File: src/rtl/microwave_controller.sv
// Microwave oven controller: keypad time entry, 1 s countdown, door interlock.
// Define MICROWAVE_BEEP_EN to sound the buzzer for BEEP_SECS seconds in DONE.
module microwave_controller #(
    parameter int unsigned TICK_DIV  = 50000000,
    parameter int unsigned BEEP_SECS = 3
) (
    input  logic       clk,
    input  logic       rst,
    input  logic       door_open,
    input  logic       key_start,
    input  logic       key_stop,
    input  logic       key_add_min,
    input  logic       key_add_10s,
    output logic       magnetron_on,
    output logic       lamp_on,
    output logic       buzzer,
    output logic [6:0] time_min,
    output logic [5:0] time_sec,
    output logic [2:0] state,
    output logic       done
);
    typedef enum logic [2:0] {
        S_IDLE  = 3'd0,
        S_SET   = 3'd1,
        S_COOK  = 3'd2,
        S_PAUSE = 3'd3,
        S_DONE  = 3'd4
    } state_t;

    localparam int unsigned PW = $clog2(TICK_DIV);
    localparam logic [PW-1:0] PRESC_LAST = PW'(TICK_DIV - 1);

    state_t        state_q, state_d;
    logic [6:0]    min_q, min_d;
    logic [5:0]    sec_q, sec_d;
    logic [PW-1:0] presc_q, presc_d;
    logic          done_q, done_d;

    logic          k_stop, k_start, k_min, k_10s, any_key, tick, beep_end;
    logic [12:0]   cur_t, dec_t, cook_t, cur_add, cook_add;

    // Add keys saturate at 99:59 and never lower the time.
    function automatic logic [12:0] add_time(input logic [12:0] t,
                                             input logic am,
                                             input logic a10);
        logic [6:0] m;
        logic [5:0] s;
        {m, s} = t;
        if (am) begin
            if (m < 7'd99) m = m + 7'd1;
        end else if (a10) begin
            if (s < 6'd50) begin
                s = s + 6'd10;
            end else if (m < 7'd99) begin
                m = m + 7'd1;
                s = s - 6'd50;
            end else begin
                s = 6'd59;
            end
        end
        return {m, s};
    endfunction

    assign k_stop  = key_stop;
    assign k_start = key_start & ~key_stop;
    assign k_min   = key_add_min & ~key_start & ~key_stop;
    assign k_10s   = key_add_10s & ~key_add_min & ~key_start & ~key_stop;
    assign any_key = key_start | key_stop | key_add_min | key_add_10s;
    assign tick    = (presc_q == PRESC_LAST);

    assign cur_t    = {min_q, sec_q};
    assign dec_t    = (sec_q != 6'd0) ? {min_q, sec_q - 6'd1}
                                      : {min_q - 7'd1, 6'd59};
    assign cook_t   = tick ? dec_t : cur_t;
    assign cur_add  = add_time(cur_t, k_min, k_10s);
    assign cook_add = add_time(cook_t, k_min, k_10s);

`ifdef MICROWAVE_BEEP_EN
    localparam int unsigned BEEP_CYC = BEEP_SECS * TICK_DIV;
    localparam int unsigned BW = $clog2(BEEP_CYC);
    localparam logic [BW-1:0] BEEP_LAST = BW'(BEEP_CYC - 1);

    logic [BW-1:0] beep_q, beep_d;

    always_comb begin
        beep_d = '0;
        if (state_q == S_DONE) beep_d = beep_q + 1'b1;
    end

    always_ff @(posedge clk or posedge rst) begin
        if (rst) beep_q <= '0;
        else     beep_q <= beep_d;
    end

    assign beep_end = (beep_q == BEEP_LAST);
    assign buzzer   = (state_q == S_DONE);
`else
    logic unused_beep;
    assign unused_beep = ^BEEP_SECS;
    assign beep_end    = 1'b1;
    assign buzzer      = 1'b0;
`endif

    always_comb begin
        state_d = state_q;
        min_d   = min_q;
        sec_d   = sec_q;
        presc_d = '0;
        done_d  = 1'b0;
        unique case (state_q)
            S_IDLE: begin
                min_d = '0;
                sec_d = '0;
                if (k_start) begin
                    if (!door_open) begin
                        state_d = S_COOK;
                        sec_d   = 6'd30;
                    end
                end else if (k_min || k_10s) begin
                    state_d        = S_SET;
                    {min_d, sec_d} = cur_add;
                end
            end
            S_SET, S_PAUSE: begin
                if (k_stop) begin
                    state_d = S_IDLE;
                    min_d   = '0;
                    sec_d   = '0;
                end else if (k_start) begin
                    if (!door_open) state_d = S_COOK;
                end else begin
                    {min_d, sec_d} = cur_add;
                end
            end
            S_COOK: begin
                if (k_stop || door_open) begin
                    state_d = S_PAUSE;
                end else begin
                    presc_d        = tick ? '0 : presc_q + 1'b1;
                    {min_d, sec_d} = cook_add;
                    // A coinciding add key keeps the time above zero.
                    if (cook_add == 13'd0) begin
                        state_d = S_DONE;
                        done_d  = 1'b1;
                    end
                end
            end
            S_DONE: begin
                min_d = '0;
                sec_d = '0;
                if (any_key || door_open || beep_end) state_d = S_IDLE;
            end
            default: begin
                state_d = S_IDLE;
                min_d   = '0;
                sec_d   = '0;
            end
        endcase
    end

    always_ff @(posedge clk or posedge rst) begin
        if (rst) begin
            state_q <= S_IDLE;
            min_q   <= '0;
            sec_q   <= '0;
            presc_q <= '0;
            done_q  <= 1'b0;
        end else begin
            state_q <= state_d;
            min_q   <= min_d;
            sec_q   <= sec_d;
            presc_q <= presc_d;
            done_q  <= done_d;
        end
    end

    assign state        = state_q;
    assign time_min     = min_q;
    assign time_sec     = sec_q;
    assign done         = done_q;
    assign magnetron_on = (state_q == S_COOK) & ~door_open;
    assign lamp_on      = door_open | (state_q == S_COOK);

endmodule

File: config.mk
export PLATFORM = asap7
export DESIGN_NAME = microwave_controller
export DESIGN_NICKNAME = d
export VERILOG_FILES = /design/src/rtl/microwave_controller.sv
export SDC_FILE = /design/constraint.sdc
export NUM_CORES = 1
export LEC_CHECK = 0
export BUFFER_PORTS_ARGS = -buffer_cell BUFx3_ASAP7_75t_R
export CORE_ASPECT_RATIO = 0.5
export CORE_MARGIN = 1
export CORE_UTILIZATION = 56
export CORNER = BC
export DETAILED_ROUTE_END_ITERATION = 10
export GPL_TIMING_DRIVEN = 0
export PLACE_DENSITY = 0.79
export SLEW_MARGIN = 20
export SYNTH_ARGS = -nofsm -noshare
export SYNTH_HDL_FRONTEND = slang
export SYNTH_SLANG_ARGS = --single-unit
File: constraint.sdc
# times in ps, capacitances in fF
create_clock -name clk -period 405 [get_ports clk]
set_clock_uncertainty 5 [all_clocks]
set_input_delay 60.75 -clock clk [delete_from_list [all_inputs] [get_ports clk]]
set_output_delay 60.75 -clock clk [all_outputs]
set_load 2 [all_outputs]
==> metrics <==
status completed; share of layout cells above drive strength 1 0.2930; Die ar. 143.7 sq um; critical path class reg -> reg; Yosys Warn Count 1; Area Growth Syn to Fin 14.12%; worst-path maximum fanout 6; main combinational cell family by area after synthesis simple AND/OR/NAND/NOR gates; synthesized area per cell 0.1236 sq um; dpl cell area 60.57 sq um; First-pass DRT Iterations 4; fmax 2497 MHz; max-capacitance violation count 0; IO Pins 27; die width 15.98 um; critical path capture point type flop; setup_tns 0 ps; All-Layer GR Usage 0.09833; post-synthesis compound-gate area fraction 0.2227; Layout Cell Area excl Fill 62.46 sq um; Req. time, crit path 431 ps; antenna-violating nets left 0; clock period minus worst slack 400.5 ps; xor/xnor share of the synthesized area 0.06153; final hold violation count 0; multi-input logic area 34.66 sq um; # rows 25; area taken by flip-flops and latches 16.30 sq um; CTS tree done; worst r2r src presc_q[3]; PortBufs 24; largest net degree at the start of global routing 18; Synth Register Bits 43; Leak 35.41 nW; Final Wtd Congestion 0.5844; vias in the first global route 3865; most frequent cells in the layout INVx1 (45), DFFASRHQNx1 (43), TIEHIx1 (43); die height 8.991 um; placed cell count 561; routed length per instance 1.978 um; H-tree levels 2; first-pass GRT wire length 1836 um; post-synthesis share of cell area spent on full adders, half adders and majority gates 0.002397; unique cell type count in the Yosys netlist 35; post-DP HPWL 854.9 um; reg2reg end presc_q[25]; Min Hold Slack 23.36 ps; clock latency at the later pin of the worst-skew pair 44 ps; Vias 4535; Inserted Clock Buffers 5; peak supply drop 0.003341 V; DR iter-0 viols 134; power density cells 11470 nW/um^2; commonest non-fill, non-tap cell in the layout INVx1; Clk pin slew, worst setup/hold paths 21 ps; CTS root buffer BUFx4; fin. max-slew vios 0; Vias/cell 7.832; Final nets 535; Antenna diodes 0; Routed WL 1145 um; GRT overflow 0; simple-gate share of the synthesized area 0.3442; Worst Hold Class in -> async; internal reg-to-reg setup slack 4 ps; R2R depth 13; arrival time worst endpoint 427 ps; post-synthesis cell count 443; measured slew at the worst slew-check pin 77.31 ps; worst-case clock buffer depth 2; Post-Syn Area 54.73 sq um; fin cells 579; core area 94.04 sq um; Remaining DRCs 0; CTS sink count 43; startpoint types flop; final setup vio count 0; sequential share of the synthesized area 0.2978; final cycle utilization of the critical path 0.9890; # fillers 537; Relative slew margins 0.7584; Starting Density 0.5820
[power by group]
| part | switching, mW | internal (mW) | total [mW] |
|---|---|---|---|
| sequential | 0.00816 | 0.128 | 0.136 |
| combinational | 0.262 | 0.214 | 0.476 |
| clock | 0.0601 | 0.0445 | 0.105 |
[worst max-delay path: stages (launching register included)]
cell         delay [ps]
DFFASRHQNx1          45
OR5x1                34
BUFx3                19
OR5x1                34
BUFx3                19
OR5x1                37
OR3x1                24
OR3x1                28
OR3x1                26
OR3x1                28
OR3x1                29
OR2x2                21
XOR2x2               25
AND2x4               13
[flip-flops by register name, summed over array words and instances, names as in the netlist]
signal,count
state,3
presc_q,26
time_min,7
time_sec,6
done,1
[logic make-up (layout without fill, tap and decap cells)]
logic type,Yosys count,count (layout)
xor+xnor,21,21
simple gates,199,199
fa+ha+maj,1,1
other cells,2,44
compound gates,107,107
buf+inv,70,114
flops,43,43
[metrics by stage]
| step | power (mW) | utilization | setup slack (ps) |
|---|---|---|---|
| 2_1_floorplan | 0.5324 | - | 0.2328 |
| 3_3_place_gp | 0.6056 | 0.6394 | -13.87 |
| 3_5_place_dp | 0.6092 | 0.6440 | -13.49 |
| 4_1_cts | 0.7141 | 0.6608 | 4.574 |
| 5_1_grt | 0.7397 | 0.6642 | -1.539 |
| 6_report | 0.7163 | 0.6642 | 4.451 |
[metal layers]
layer	vias to the layer above	GRT usage	wire length [um]
M5	0	0.01903	26
M6	0	0	0
M7	-	0	0
M1	1715	-	-
M4	29	0.01893	123
M2	2474	0.2401	438
M3	317	0.1962	556
[final cells by class]
type,count,share of cell area
Tap cell,50,0.02334
Clock inverter,2,0.003035
Buffer,25,0.02988
Timing Repair Buffer,36,0.05462
Inverter,45,0.03151
Tie cell,44,0.03081
Clock buffer,6,0.01097
Multi-Input combinational cell,328,0.5549
Sequential cell,43,0.2610
[Yosys cell counts, drive strengths merged]
cell	count	area share
AND4	13	0.024
NOR2	16	0.026
DFFASRHQN	43	0.30
OAI21	13	0.028
OR2	24	0.038
BUF	25	0.034
NOR3	4	0.012
AO221	10	0.027
OR5	6	0.013
XOR2	6	0.018
TIELO	1	0.00080
AOI211	2	0.0064
OA21	12	0.022
AND2	15	0.025
NAND3	4	0.012
OA211	10	0.021
XNOR2	15	0.044
OA31	1	0.0040
OR4	11	0.021
AO32	10	0.021
AND3	41	0.066
NAND2	33	0.053
AOI22	2	0.0053
AOI221	1	0.0037
INV	45	0.036
AOI21	10	0.021
AO211	1	0.0043
AO22	3	0.0072
TIEHI	1	0.00080
AO21	32	0.051
MAJ	1	0.0024
AND5	9	0.019
OR3	23	0.037
[timing repair]
item,in CTS,in global routing
hold buffers,0,0
pin swaps,3,2
setup buffers,8,2
resized for setup,0,2
endpoints found under the setup margin,2,2
[how the worst max path moves through the flow]
stage               slack (ps)  startpoint     endpoint  depth (start not counted)
CTS                          5  presc_q[4]  presc_q[25]                         13
global route                -2  presc_q[3]  presc_q[25]                         13
finish                       4  presc_q[3]  presc_q[25]                         13
floorplan                  0.2  presc_q[0]  presc_q[25]                         13
detailed placement         -13  presc_q[0]  presc_q[25]                         13
global placement           -14  presc_q[0]  presc_q[25]                         13
Power figures use the tool's default switching activity.
